--- src/rtl/lcv_div_iter.sv ---
// lcv_div_iter: iterative radix-2 restoring divider for the execute-stage divide unit.
// Resolves one quotient bit per cycle. Valid/ready on both sides, one operation in flight.
//
// Ports:
//   clk, rst            clock and synchronous active-high reset
//   in_valid/in_ready   operand handshake (dividend, divisor, is_signed)
//   out_valid/out_ready result handshake (quot, rem)
//   quot                quotient, truncated toward zero
//   rem                 remainder, same sign as the dividend
//
// Configuration macro LCV_DIV_ITER_SIGNED_EN:
//   defined   - is_signed is honoured, with magnitude/negation logic and MIN/-1 overflow detect
//   undefined - is_signed is ignored and every operation is unsigned
module lcv_div_iter #(
    parameter int unsigned WIDTH = 32
) (
    input  logic             clk,
    input  logic             rst,
    input  logic             in_valid,
    output logic             in_ready,
    input  logic [WIDTH-1:0] dividend,
    input  logic [WIDTH-1:0] divisor,
    input  logic             is_signed,
    output logic             out_valid,
    input  logic             out_ready,
    output logic [WIDTH-1:0] quot,
    output logic [WIDTH-1:0] rem
);

    localparam int unsigned CW = $clog2(WIDTH + 1);
    localparam logic [WIDTH-1:0] MIN_VAL = {1'b1, {(WIDTH-1){1'b0}}};

    typedef enum logic [1:0] {
        IDLE = 2'd0,
        RUN  = 2'd1,
        DONE = 2'd2
    } state_t;

    state_t state, state_nx;

    logic [CW-1:0]    cnt;
    logic [WIDTH-1:0] acc;
    logic [WIDTH-1:0] q_wk;
    logic [WIDTH-1:0] dvs;
    logic             neg_q;
    logic             neg_r;

    logic             accept;
    logic             dvd_neg;
    logic             dvs_neg;
    logic             ovf;
    logic             div_zero;
    logic [WIDTH-1:0] dvd_mag;
    logic [WIDTH-1:0] dvs_mag;

    logic [WIDTH:0]   shifted;
    logic [WIDTH:0]   diff;
    logic [WIDTH:0]   acc_sel;
    logic             no_borrow;
    logic [WIDTH-1:0] acc_nx;
    logic [WIDTH-1:0] q_nx;
    logic             unused_bits;

    assign accept   = in_valid & in_ready;
    assign div_zero = (divisor == '0);

    // Sign handling: only built when signed operation is enabled
`ifdef LCV_DIV_ITER_SIGNED_EN
    assign dvd_neg     = is_signed & dividend[WIDTH-1];
    assign dvs_neg     = is_signed & divisor[WIDTH-1];
    assign ovf         = is_signed & (dividend == MIN_VAL) & (divisor == '1);
    assign unused_bits = acc_sel[WIDTH];
`else
    assign dvd_neg     = 1'b0;
    assign dvs_neg     = 1'b0;
    assign ovf         = 1'b0;
    assign unused_bits = ^{is_signed, acc_sel[WIDTH]};
`endif

    // |MIN| is 2^(WIDTH-1), which still fits WIDTH bits when read as unsigned
    assign dvd_mag = dvd_neg ? WIDTH'(-dividend) : dividend;
    assign dvs_mag = dvs_neg ? WIDTH'(-divisor)  : divisor;

    // One restoring step: the shifted partial remainder needs WIDTH+1 bits
    assign shifted   = {acc, q_wk[WIDTH-1]};
    assign no_borrow = (shifted >= {1'b0, dvs});
    assign diff      = shifted - {1'b0, dvs};
    assign acc_sel   = no_borrow ? diff : shifted;
    assign acc_nx    = acc_sel[WIDTH-1:0];
    assign q_nx      = {q_wk[WIDTH-2:0], no_borrow};

    // State register
    always_ff @(posedge clk) begin
        if (rst) begin
            state <= IDLE;
        end else begin
            state <= state_nx;
        end
    end

    // Next-state logic
    always_comb begin
        state_nx = state;
        unique case (state)
            IDLE:    if (accept) state_nx = (div_zero || ovf) ? DONE : RUN;
            RUN:     if (cnt == CW'(1)) state_nx = DONE;
            DONE:    if (out_ready) state_nx = IDLE;
            default: state_nx = IDLE;
        endcase
    end

    // Handshake outputs registered from the next state
    always_ff @(posedge clk) begin
        if (rst) begin
            in_ready  <= 1'b1;
            out_valid <= 1'b0;
        end else begin
            in_ready  <= (state_nx == IDLE);
            out_valid <= (state_nx == DONE);
        end
    end

    // Datapath: operand latch, iteration, sign fixup on the last step
    always_ff @(posedge clk) begin
        if (rst) begin
            cnt   <= '0;
            acc   <= '0;
            q_wk  <= '0;
            dvs   <= '0;
            neg_q <= 1'b0;
            neg_r <= 1'b0;
            quot  <= '0;
            rem   <= '0;
        end else begin
            unique case (state)
                IDLE: begin
                    if (accept) begin
                        if (div_zero) begin
                            quot <= '1;
                            rem  <= dividend;
                        end else if (ovf) begin
                            quot <= MIN_VAL;
                            rem  <= '0;
                        end else begin
                            acc   <= '0;
                            q_wk  <= dvd_mag;
                            dvs   <= dvs_mag;
                            neg_q <= dvd_neg ^ dvs_neg;
                            neg_r <= dvd_neg;
                            cnt   <= CW'(WIDTH);
                        end
                    end
                end
                RUN: begin
                    acc  <= acc_nx;
                    q_wk <= q_nx;
                    cnt  <= cnt - CW'(1);
                    if (cnt == CW'(1)) begin
                        quot <= neg_q ? WIDTH'(-q_nx)   : q_nx;
                        rem  <= neg_r ? WIDTH'(-acc_nx) : acc_nx;
                    end
                end
                default: begin
                end
            endcase
        end
    end

endmodule
--- config.mk ---
export PLATFORM = ihp-sg13g2
export DESIGN_NAME = lcv_div_iter
export DESIGN_NICKNAME = d
export VERILOG_FILES = /design/src/rtl/lcv_div_iter.sv
export SDC_FILE = /design/constraint.sdc
export NUM_CORES = 1
export LEC_CHECK = 0
export ABC_AREA = 1
export BUFFER_PORTS_ARGS = -buffer_cell sg13g2_buf_4
export CAP_MARGIN = 10
export CORE_ASPECT_RATIO = 1.75
export CORE_MARGIN = 18
export CORE_UTILIZATION = 35
export CTS_CLUSTER_DIAMETER = 50
export DETAILED_ROUTE_END_ITERATION = 12
export PLACE_DENSITY = 0.64
export SYNTH_ARGS = -nofsm -noshare
export SYNTH_HDL_FRONTEND = slang
export SYNTH_SLANG_ARGS = --single-unit
--- constraint.sdc ---
create_clock -name clk -period 3.4 [get_ports clk]
set_input_delay 0.68 -clock clk [delete_from_list [all_inputs] [get_ports clk]]
set_output_delay 0.68 -clock clk [all_outputs]
set_load 0.05 [all_outputs]
# ---- Word level (Yosys, flattened, before mapping)
# Index checks and enable logic that the tools add are counted.
# Widths: inputs -> output; s select.
dict set report totals {
  ff_bits 170
  in_bits 69
  output_inout_bits 66
  elab_cells 52
}
dict set report op_classes {
  addsub 2
  n_lt_le_gt_ge 1
  eq_ne 8
  mux 23
  n_bitwise 2
  reduce_logical 7
}
# cell n
set ops {}
lappend ops {{$mux 32} 11}
lappend ops {{$pmux 32 s2} 4}
lappend ops {{$ge 33x32->1} 1}
lappend ops {{$logic_not 32->1} 1}
lappend ops {{$sub 32x32->32} 1}
lappend ops {{$mux 6} 2}
lappend ops {{$pmux 6 s2} 1}
lappend ops {{$mux 2} 4}
lappend ops {{$ne 2x2->1 const B} 4}
lappend ops {{$eq 6x1->1 const B} 1}
lappend ops {{$pmux 2 s3} 1}
lappend ops {{$reduce_and 3->1} 2}
lappend ops {{$sub 6x1->6 const B} 1}
lappend ops {{$eq 2x2->1 const B} 2}
lappend ops {{$logic_not 2->1} 2}
lappend ops {{$reduce_and 4->1} 1}
lappend ops {{$eq 2x1->1 const B} 1}
lappend ops {{$reduce_bool 2->1} 1}
lappend ops {{$and 1x1->1} 1}
lappend ops {{$not 1->1} 1}

# ---- Depth between registers and ports, before layout
# Gate-level depths: netlist of run 1.
dict set report logic_depth {
  ltp_word 5
  mapped_depth 37
  depth_no_buf 37
}

# ---- Least setup slack after synthesis of run 1
# No wires, ideal clock.
dict set report synth_timing {
  path_type {register -> register}
  startpoint {register acc[1]}
  endpoint {register q_wk[0]}
  setup_time_ns 0.138
  t_arrival_ns 2.432
  t_required_ns 3.262
  path_slack_ns 0.830
  path_stages_with_launch 34
  n_path_buf 1
  synth_period_minus_slack_ns 2.570
  path_cell_list {dfrbpq_1 -> xnor2_1 -> nor2b_2 -> o21ai_1 -> nand2_2 -> nand3_1 -> nand2_2 -> nand3_1 -> nand2_2 -> nand3_1 -> nand2_2 -> nand3_1 -> nand2_2 -> nand3_1 -> nand2_2 -> nand3_1 -> nand2_2 -> nand2_2 -> nand2_2 -> nand2_2 -> nand2_2 -> nand3_1 -> nand2_2 -> nand3_1 -> nand2_2 -> nand2_2 -> nand2_2 -> nand2_2 -> nand2_2 -> nand2_2 -> a21oi_2 -> buf_8 -> inv_1 -> a221oi_1}
}
dict set report synth_between {
  elab_chain_cells 2
}
# element line_no
set synth_rtl {}
lappend synth_rtl {{start, declared} 42} ;# logic [WIDTH-1:0] acc;
lappend synth_rtl {{start signal, assigned} 155} ;# acc <= acc_nx;
lappend synth_rtl {{$ge 33x32->1} 86} ;# assign no_borrow = (shifted >= {1'b0, dvs});
lappend synth_rtl {{$pmux 32 s2} 135} ;# unique case (state)
lappend synth_rtl {{end signal, assigned} 146} ;# q_wk <= dvd_mag;
lappend synth_rtl {{end signal, assigned} 156} ;# q_wk <= q_nx;
lappend synth_rtl {{end, declared} 43} ;# logic [WIDTH-1:0] q_wk;
# No other way between the ends.
# A chain may end at the register's enable or synchronous reset.

# ---- Worst setup path in the final report of run 1
dict set report layout_timing {
  startpoint {register acc[1]}
  endpoint {register rem[27]}
}
dict set report layout_between {
  elab_chain_cells 4
  word_cells_on_any_way 5
  cone_classes {add/sub (1); order compare (1); mux (3)}
}
# element line_no
set layout_rtl {}
lappend layout_rtl {{$sub 32x32->32 or $ge 33x32->1 (tied branches)} {87, 86}}
lappend layout_rtl {{$mux 32 (*)} 88} ;# assign acc_sel = no_borrow ? diff : shifted;
lappend layout_rtl {{$mux 32 (*)} 158} ;# if (cnt == CW'(1)) begin
lappend layout_rtl {{$pmux 32 s2 (*)} 135}
lappend layout_rtl {{end signal, assigned} 140} ;# rem <= dividend;
lappend layout_rtl {{end signal, assigned} 160} ;# rem <= neg_r ? WIDTH'(-acc_nx) : acc_nx;
lappend layout_rtl {{end, declared} 27} ;# output logic [WIDTH-1:0] rem
# Mark *: on every way between the ends. The rest lies on a longest branch, timed or not. The select of a mux whose other input is x is not followed.

==> results.yml, run 1 <==
run_status:
  status: "finished with violations"
  violations: "max-fanout violations"
setup_path:
  crit_required_ns: 3.56
  critPathLaunchType: "register"
  endpoint_kind: "register"
  crit_type: "reg -> reg"
  path_max_fanout: 8
  critical_path.slowest_cell: "dfrbpq_1"
  cpPeakStageDelay_ns: 0.22
  cp_data_arrival_time_ns: 3.23
  path_common_cell: "nand2_2"
synth:
  netlist_instances: 1082
  yosysTopAreaCell: "dfrbpq_1"
  ys_types: 29
  ys_top_cells_by_count: "194 x a21oi_1, 169 x dfrbpq_1, 134 x o21ai_1"
  ys_seq_area_share_pct: 51.0
  postSynthAreaPerCell_um2: 15.0
  ys_ff_latch: 169
  yosys-top-cells-area: "dfrbpq_1 51%, a21oi_1 11%, o21ai_1 7.5%, nor2_1 4.5%, nand2_1 3.7%"
  yosysWarnings: 1
  syn-cell-area_um2: 16200
  synth_top_area_share_pct: 51.0
  synth.most_common_cell: "a21oi_1"
  synth_ff_type: "dfrbpq_1"
timing:
  setup_slack_ns: 0.328
  hold_ws_ns: 0.302
  hold_violations: 0
  period_minus_slack_ns: 3.07
  fin_setup_tns_ns: 0
  drv_fanout: 1
  setup_viol: 0
  tightest_slew_ns: 0.450
  relSlewSlack_pct: 82.1
  clock.fmax_ghz: 0.326
  drv_slew: 0
  fin_crit_sh_pct: 90.4
  skew_ns: 0.00670
clock_network:
  cts_buffers: 49
  cts-htree-levels: 5
  cts-root-buf: "buf_16"
  cts.path.max_buffers: 3
  clock_latency_ns: 0.29
  clk_pin_slew_ns: 0.02
  cts_tree: "built"
  clkSinkCount: 169
global_route:
  antenna_found_initial: 0
  grt_overflow: 0
  track_usage_pct: 7.31
  grt_max_degree: 17
  grt_pass1_wl_um: 53700
  grt_pass1_vias: 8181
placement:
  gp_congestion: 0.500
  io_buffers: 133
  dpl-instance-area_um2: 19500
  place_inst: 1405
  preCtsSetupSlack_ns: 0.226
  dpl.hpwl_um: 27500
final_layout:
  fin_cells: 1472
  antenna_cells: 0
  layout.nets: 1534
  areaGrowthSynthToFinish_pct: 34.7
  drive_gt1_share_pct: 15.6
  final_area_um2: 21900
power_and_ir_drop:
  leakagePower_uw: 1.64
  power.density_nw_per_um2: 398
  irDropWorstVdd_mv: 12.0
floorplanning:
  core_area_um2: 46000
  die_w_um: 199
  nWellTaps: 0
  initial_core_util_pct: 35.3
  ios: 135
  fp.dieH_um: 321
  dieArea_um2: 63800
  rows: 75
route:
  wl_metal4_um: 678
  drc: 0
  drtIter0Drc: 366
  highest_layer: "Metal4"
  wl_per_cell_um: 23.5
  avgViaCountPerCell: 5.42
  route.metal3.wl_um: 14500
  metal2_length_um: 19400
  drt_wl_total_um: 34600
  vias: 7977
  firstDrtPassIters: 5
  antenna_left: 0
hold_path:
  hp-class: "reg -> reg"
job:
  drv_cap: 0
## final timing paths
kind | startpoint | end | slack, ns | depth (start not counted)
setup / recovery | acc[1] | rem[27] | 0.33 | 34
hold / removal | cnt[4] | cnt[4] | 0.30 | 2
setup reg to reg | acc[1] | rem[27] | 0.33 | 34
hold reg to reg | cnt[4] | cnt[4] | 0.30 | 2
## final cells by class
class	instances	area, µm²
Sequential cell	169	8280
Tie cell	169	1230
Timing Repair Buffer	236	2730
Multi-Input combinational cell	764	6930
Clock buffer	49	2220
Inverter	76	417
Fill cell	2789	24100
Clock inverter	9	49.0
## placed cells by master, fill, tap and decap left out, types with 3 or more instances in the layout
master	synthesis	routed
a21oi_1	194	194
dfrbpq_1	169	169
buf_16	0	49
tiehi	1	169
nand2b_1	18	18
nand3_1	20	20
xnor2_1	19	19
a22oi_1	36	36
nor3_1	36	36
nor4_1	9	9
xor2_1	7	7
buf_2	0	4
o21ai_1	134	134
nand2_1	83	83
nand2_2	30	30
nor2b_1	61	61
nor2_1	100	100
buf_4	3	137
inv_1	74	83
buf_1	66	94
nor2b_2	3	3
## metrics by stage
stage | total power (µW) | util [%]
3_5_place_dp | 5820 | 42.4
2_1_floorplan | 5120 | -
4_1_cts | 8720 | 47.3
3_3_place_gp | 5770 | 42.4
5_1_grt | 9120 | 47.5
6_report | 8710 | 47.5
## where the power goes
part / internal, µW / switching [µW]
combinational: 856 / 1430
clock: 2090 / 780
sequential: 3330 / 211
total: 6280 / 2430
## state kept, by name (all words and copies together), names as in the netlist
register	count
q_wk	32
cnt	6
quot	32
dvs	32
state	2
in_ready	1
rem	32
acc	32
## metal layers
metal,track usage [%],up-vias
Metal1,-,4419
Metal3,11.0,104
Metal5,0,-
Metal2,18.8,3454
Metal4,0.213,0
## critical path: cells and delay by family (launching register included)
family	cells	cell delay (ns)
AND/OR/NAND/NOR	27	1.92
AO/OA/AOI/OAI	4	0.40
buffers and inverters	2	0.29
flip-flops	1	0.22
XOR/XNOR	1	0.12
## cells by family after synthesis
kind of cell              share of synthesized area, %
and+or+nand+nor                                   19.2
xor gates and xnor gates                          2.33
DFF                                               51.0
other                                           0.0447
AOI/OAI and AO/OA                                 21.2
buffers and inverters                             6.23
## repair_timing
| action | 4_1_cts | 5_1_grt |
|---|---|---|
| hold buffers | 0 | 0 |
| endpoints found under the setup margin | 0 | 45 |
| resized for setup | 0 | 6 |
| setup buffers | 0 | 9 |
(Power assumes the default switching activity.)
==> inputs of run 2 (changes only) <==
==> constraint.sdc (replaced) <==
create_clock -name clk -period 3.4 [get_ports clk]
set_input_delay 0.34 -clock clk [delete_from_list [all_inputs] [get_ports clk]]
set_output_delay 0.34 -clock clk [all_outputs]
set_load 0.05 [all_outputs]
==> run 2 against run 1 <==
  * The run still ends with max-fanout violations unresolved
  * Maximum frequency decreased by 1.0%
  * Cell count barely moved
  * Worst hold slack got worse by 0.096 ns
  * Setup slack lost 0.032 ns
  * Sequential power hardly changed
  * Largest power group unchanged
==> results.yml, run 2 (same netlist as run 1, synthesis figures left out) <==
timing:
  drv_fanout: 1
  drv_slew: 0
  fin_setup_tns_ns: 0
  hold_violations: 0
  rsz0062_at_grt: "no"
  period_minus_slack_ns: 3.10
  tightest_slew_ns: 0.409
  fin_crit_sh_pct: 91.3
  setup_viol: 0
  skew_ns: 0.00838
  relSlewSlack_pct: 83.7
  clock.fmax_ghz: 0.322
floorplanning:
  dieArea_um2: 63800
  rows: 75
  ios: 135
  initial_core_util_pct: 35.3
  die_w_um: 199
  nWellTaps: 0
  fp.dieH_um: 321
  core_area_um2: 46000
clock_network:
  cts.path.max_buffers: 3
  cts-root-buf: "buf_16"
  cts-hold-fix-buffers: 0
  cts_tree: "built"
  cts-htree-levels: 5
  clock_latency_ns: 0.29
  clk_pin_slew_ns: 0.02
  cts_buffers: 49
  clkSinkCount: 169
setup_path:
  cpPeakStageDelay_ns: 0.20
  r2r_slack_ns: 0.30
  cp_data_arrival_time_ns: 3.27
  critical_path.slowest_cell: "dfrbpq_1"
  crit_type: "reg -> reg"
  crit_required_ns: 3.57
  worst_r2r_path_depth: 37
  worst_r2r_endpoint: "rem[5]"
  critPathBufInv: 3
  critical_path.top_delay_family: "simple AND/OR/NAND/NOR gates"
  path_common_cell: "nand2_2"
  endpoint_kind: "register"
  critPathLaunchType: "register"
  r2r-start: "acc[0]"
  critPathCapture: "rem[5]"
  crit_start: "acc[0]"
  path_max_fanout: 8
  cp.depth: 37
final_layout:
  multi_input_area_um2: 6930
  final_cell_mix: "194 x a21oi_1, 169 x tiehi, 168 x dfrbpq_1"
  antenna_cells: 0
  register_area_um2: 8280
  drive_gt1_share_pct: 15.6
  fin_util_pct: 47.5
  layout.nets: 1533
  mostFrequentLayoutCell: "a21oi_1"
  areaGrowthSynthToFinish_pct: 34.6
  fillers: 2773
route:
  vias: 7989
  firstDrtPassIters: 4
  antenna_left: 0
  drtIter0Drc: 325
  drt_wl_total_um: 33900
  wl_per_cell_um: 23.0
  avgViaCountPerCell: 5.43
  drc: 0
hold_path:
  hp-class: "in -> reg"
  holdPathStages: 2
  min_from: "rst"
power_and_ir_drop:
  power_frac_comb_pct: 26.2
  p_int_uw: 6270
  switchingPower_uw: 2400
  seqPwrFrac_pct: 40.9
  power.density_nw_per_um2: 397
  switching_share_pct: 27.6
  clkPwrFrac_pct: 32.9
  irDropWorstVdd_mv: 6.34
  leakagePower_uw: 1.64
  total_power_uw: 8670
global_route:
  grt_overflow: 0
  grt_pass1_wl_um: 52900
  track_usage_pct: 7.21
  grt_pass1_vias: 8207
  grt_max_degree: 17
  antenna_found_initial: 0
run_status:
  status: "finished with violations"
  violations: "max-fanout violations"
placement:
  gp_congestion: 0.501
  io_buffers: 133
  dpl.hpwl_um: 27300
job:
  drv_cap: 0
## run 2: changes by cell type in the layout (fill, tap and decap cells not counted)
| cell | delta |
|---|---|
| buf_1 | +1 |
| buf_2 | -1 |
| buf_4 | -1 |
| dfrbpq_1 | -1 |
| dfrbpq_2 | +1 |
| nand2_1 | -1 |
| nand2_2 | +1 |
## run 2: stage by stage
stage / cell area (µm²) / cells / setup slack (ns) / hold slack (ns)
after global routing: 21800 / 1471 / 0.00233 / 0.185
after CTS: 21800 / 1468 / 0.195 / 0.186
final: 21800 / 1471 / 0.296 / 0.206
after global placement: 19500 / 1410 / 0.271 / 0.284
after floorplan: 17400 / 1250 / 0.830 / 0.271
after detailed placement: 19500 / 1410 / 0.225 / 0.288
## run 2: layer usage
layer / vias up / global-route usage, % / wire length, µm
Metal5: - / 0 / 0
Metal1: 4401 / - / -
Metal4: 0 / 0.0137 / 504
Metal3: 102 / 10.9 / 14500
Metal2: 3486 / 18.7 / 18900
## run 2: layout make-up
class	count	share of cell area (%)
Clock buffer	49	10.2
Clock inverter	9	0.224
Inverter	76	1.91
Multi-Input combinational cell	764	31.7
Sequential cell	169	37.9
Tie cell	169	5.62
Timing Repair Buffer	235	12.4
## run 2: worst reg2reg max path: cells and delay by family, from the launching register on
kind	cells	stage delay, ns
compound gates	4	0.44
buf+inv	3	0.30
flops	1	0.20
simple gates	30	2.10
## run 2: power groups by stage
| stage | clock network [µW] | logic (µW) | registers, µW |
|---|---|---|---|
| finish | 2860 | 2270 | 3540 |
| detailed placement | 0 | 2250 | 3560 |
| global route | 2970 | 2530 | 3590 |
| CTS | 2880 | 2270 | 3550 |
| floorplan | 0 | 1350 | 3770 |
| global placement | 0 | 2220 | 3550 |
## run 2: repair_timing
action                                  CTS  global route
setup buffers                             0             3
endpoints found under the setup margin    0            53
resized for setup                         0             8
## run 2: how the worst min path moves through the flow
| stage | slack [ns] | endpoint |
|---|---|---|
| after floorplan | 0.27 | dvs[3] |
| after global placement | 0.28 | dvs[3] |
| after detailed placement | 0.29 | dvs[3] |
| after CTS | 0.19 | dvs[30] |
| after global routing | 0.19 | dvs[1] |
| final | 0.21 | cnt[5] |
==> inputs of run 3 (changes only) <==
CTS_BUF_LIST = sg13g2_buf_8   (was default)
SLEW_MARGIN = 40   (was default)
==> run 3 against run 2 <==
  * The flow still finishes with violations (max-fanout violations)
  * Total power down 14%
  * Clock power down 42%
  * Combinational power about the same
  * Via count about the same
  * First-iteration DRC count down 1.2%
  * Clock-buffer cell count unchanged
  * Die area unchanged
  * Register-to-register slack better by 0.02 ns
  * Sequential share of layout area up 2.0 points
  * Sequential cell count unchanged
==> results.yml, run 3 (same netlist as run 1, synthesis figures left out) <==
run_status:
  status: "finished with violations"
  violations: "max-fanout violations"
global_route:
  antenna_found_initial: 0
  grt_max_degree: 17
  grtUsagemetal3_pct: 11.0
  grt_overflow: 0
  gr-usage-metal2_pct: 18.2
  top_usage_layer: "Metal2"
  grt_pass1_vias: 8189
  grt_use_metal4_pct: 0
  grt_pass1_wl_um: 52300
  track_usage_pct: 7.12
setup_path:
  crit_type: "reg -> reg"
  r2r-start: "acc[0]"
  path_common_cell: "nand2_2"
  path_max_fanout: 8
  r2r_slack_ns: 0.31
  cp_data_arrival_time_ns: 3.26
  endpoint_kind: "register"
  crit_start: "acc[0]"
  critPathBufInv: 3
  cp.depth: 37
  crit_required_ns: 3.58
  critical_path.top_delay_family: "simple AND/OR/NAND/NOR gates"
  critical_path.slowest_cell: "dfrbpq_1"
  critPathLaunchType: "register"
  cpPeakStageDelay_ns: 0.20
  worst_r2r_path_depth: 37
  worst_r2r_endpoint: "rem[5]"
route:
  wl_per_cell_um: 22.7
  drc: 0
  vias: 7983
  route.metal3.wl_um: 14400
  antenna_left: 0
  metal2_length_um: 18200
  avgViaCountPerCell: 5.43
  firstDrtPassIters: 4
  drt_wl_total_um: 33400
  wl_metal4_um: 776
  drtIter0Drc: 321
power_and_ir_drop:
  leakagePower_uw: 1.67
  irDropWorstVdd_mv: 6.61
  total_power_uw: 7440
  power.density_nw_per_um2: 358
final_layout:
  final_area_um2: 20800
  fin_cells: 1471
  final_cell_mix: "194 x a21oi_1, 169 x tiehi, 168 x dfrbpq_1"
  mostFrequentLayoutCell: "a21oi_1"
  areaGrowthSynthToFinish_pct: 28.0
  antenna_cells: 0
  drive_gt1_share_pct: 15.6
  layout.nets: 1533
clock_network:
  cts-hold-fix-buffers: 0
  clk_pin_slew_ns: 0.03
  cts_buffers: 49
  cts-root-buf: "buf_8"
  cts_tree: "built"
  clock_latency_ns: 0.31
  cts-htree-levels: 5
  cts.path.max_buffers: 3
  clkSinkCount: 169
placement:
  preCtsSetupSlack_ns: 0.225
  io_buffers: 133
  dpl.hpwl_um: 27300
  place_inst: 1410
  gp_congestion: 0.501
  dpl-instance-area_um2: 19500
hold_path:
  hp-class: "in -> reg"
  holdPathStages: 2
  min_to: "cnt[5]"
  min_from: "rst"
floorplanning:
  dieArea_um2: 63800
  nWellTaps: 0
  fp.dieH_um: 321
  initial_core_util_pct: 35.3
  core_area_um2: 46000
  rows: 75
  die_w_um: 199
  ios: 135
timing:
  setup_viol: 0
  period_minus_slack_ns: 3.09
  clock.fmax_ghz: 0.324
  fin_setup_tns_ns: 0
  skew_ns: 0.00947
  drv_slew: 0
  fin_crit_sh_pct: 90.8
  drv_fanout: 1
  setup_slack_ns: 0.313
  hold_violations: 0
  tightest_slew_ns: 0.421
  relSlewSlack_pct: 83.2
job:
  drv_cap: 0
-- run 3: worst max path at each step --
stage	endpoint	slack, ns
floorplan	q_wk[0]	0.83
global placement	acc[25]	0.27
finish	rem[5]	0.31
CTS	acc[25]	0.21
global route	acc[31]	-0.005
detailed placement	rem[5]	0.22
-- run 3: through the flow --
stage	utilization [%]	hold slack, ns
after floorplan	-	0.271
after global placement	42.4	0.284
after detailed placement	42.4	0.288
after CTS	45.1	0.168
after global routing	45.2	0.151
final	45.2	0.189
-- run 3: what timing repair did --
action                                  4_1_cts  5_1_grt
resized for setup                             0        7
endpoints found under the setup margin        0       39
setup buffers                                 0        3
-- run 3: cell type report --
cell class	instances	area, µm²
clock buffer	49	1160
clock inverter	9	49.0
fill	2884	25200
inverter	76	417
multi-input combinational	764	6930
sequential	169	8280
tie	169	1230
timing repair buffer	235	2710
-- run 3: worst register-to-register path: cells and delay by family, from the launching register on --
family / cells / stage delay [ns]
and+or+nand+nor: 30 / 2.05
AOI/OAI and AO/OA: 4 / 0.43
buffers and inverters: 3 / 0.29
DFF: 1 / 0.20
-- run 3: power breakdown --
group	switching, µW	internal [µW]
combinational	1410	847
clock	584	1060
sequential	211	3330
-- run 3: layer usage --
| layer | share of wire [%] | vias to the layer above |
|---|---|---|
| Metal1 | - | 4403 |
| Metal2 | 54 | 3469 |
| Metal3 | 43 | 111 |
| Metal4 | 2.3 | 0 |
| Metal5 | 0 | - |
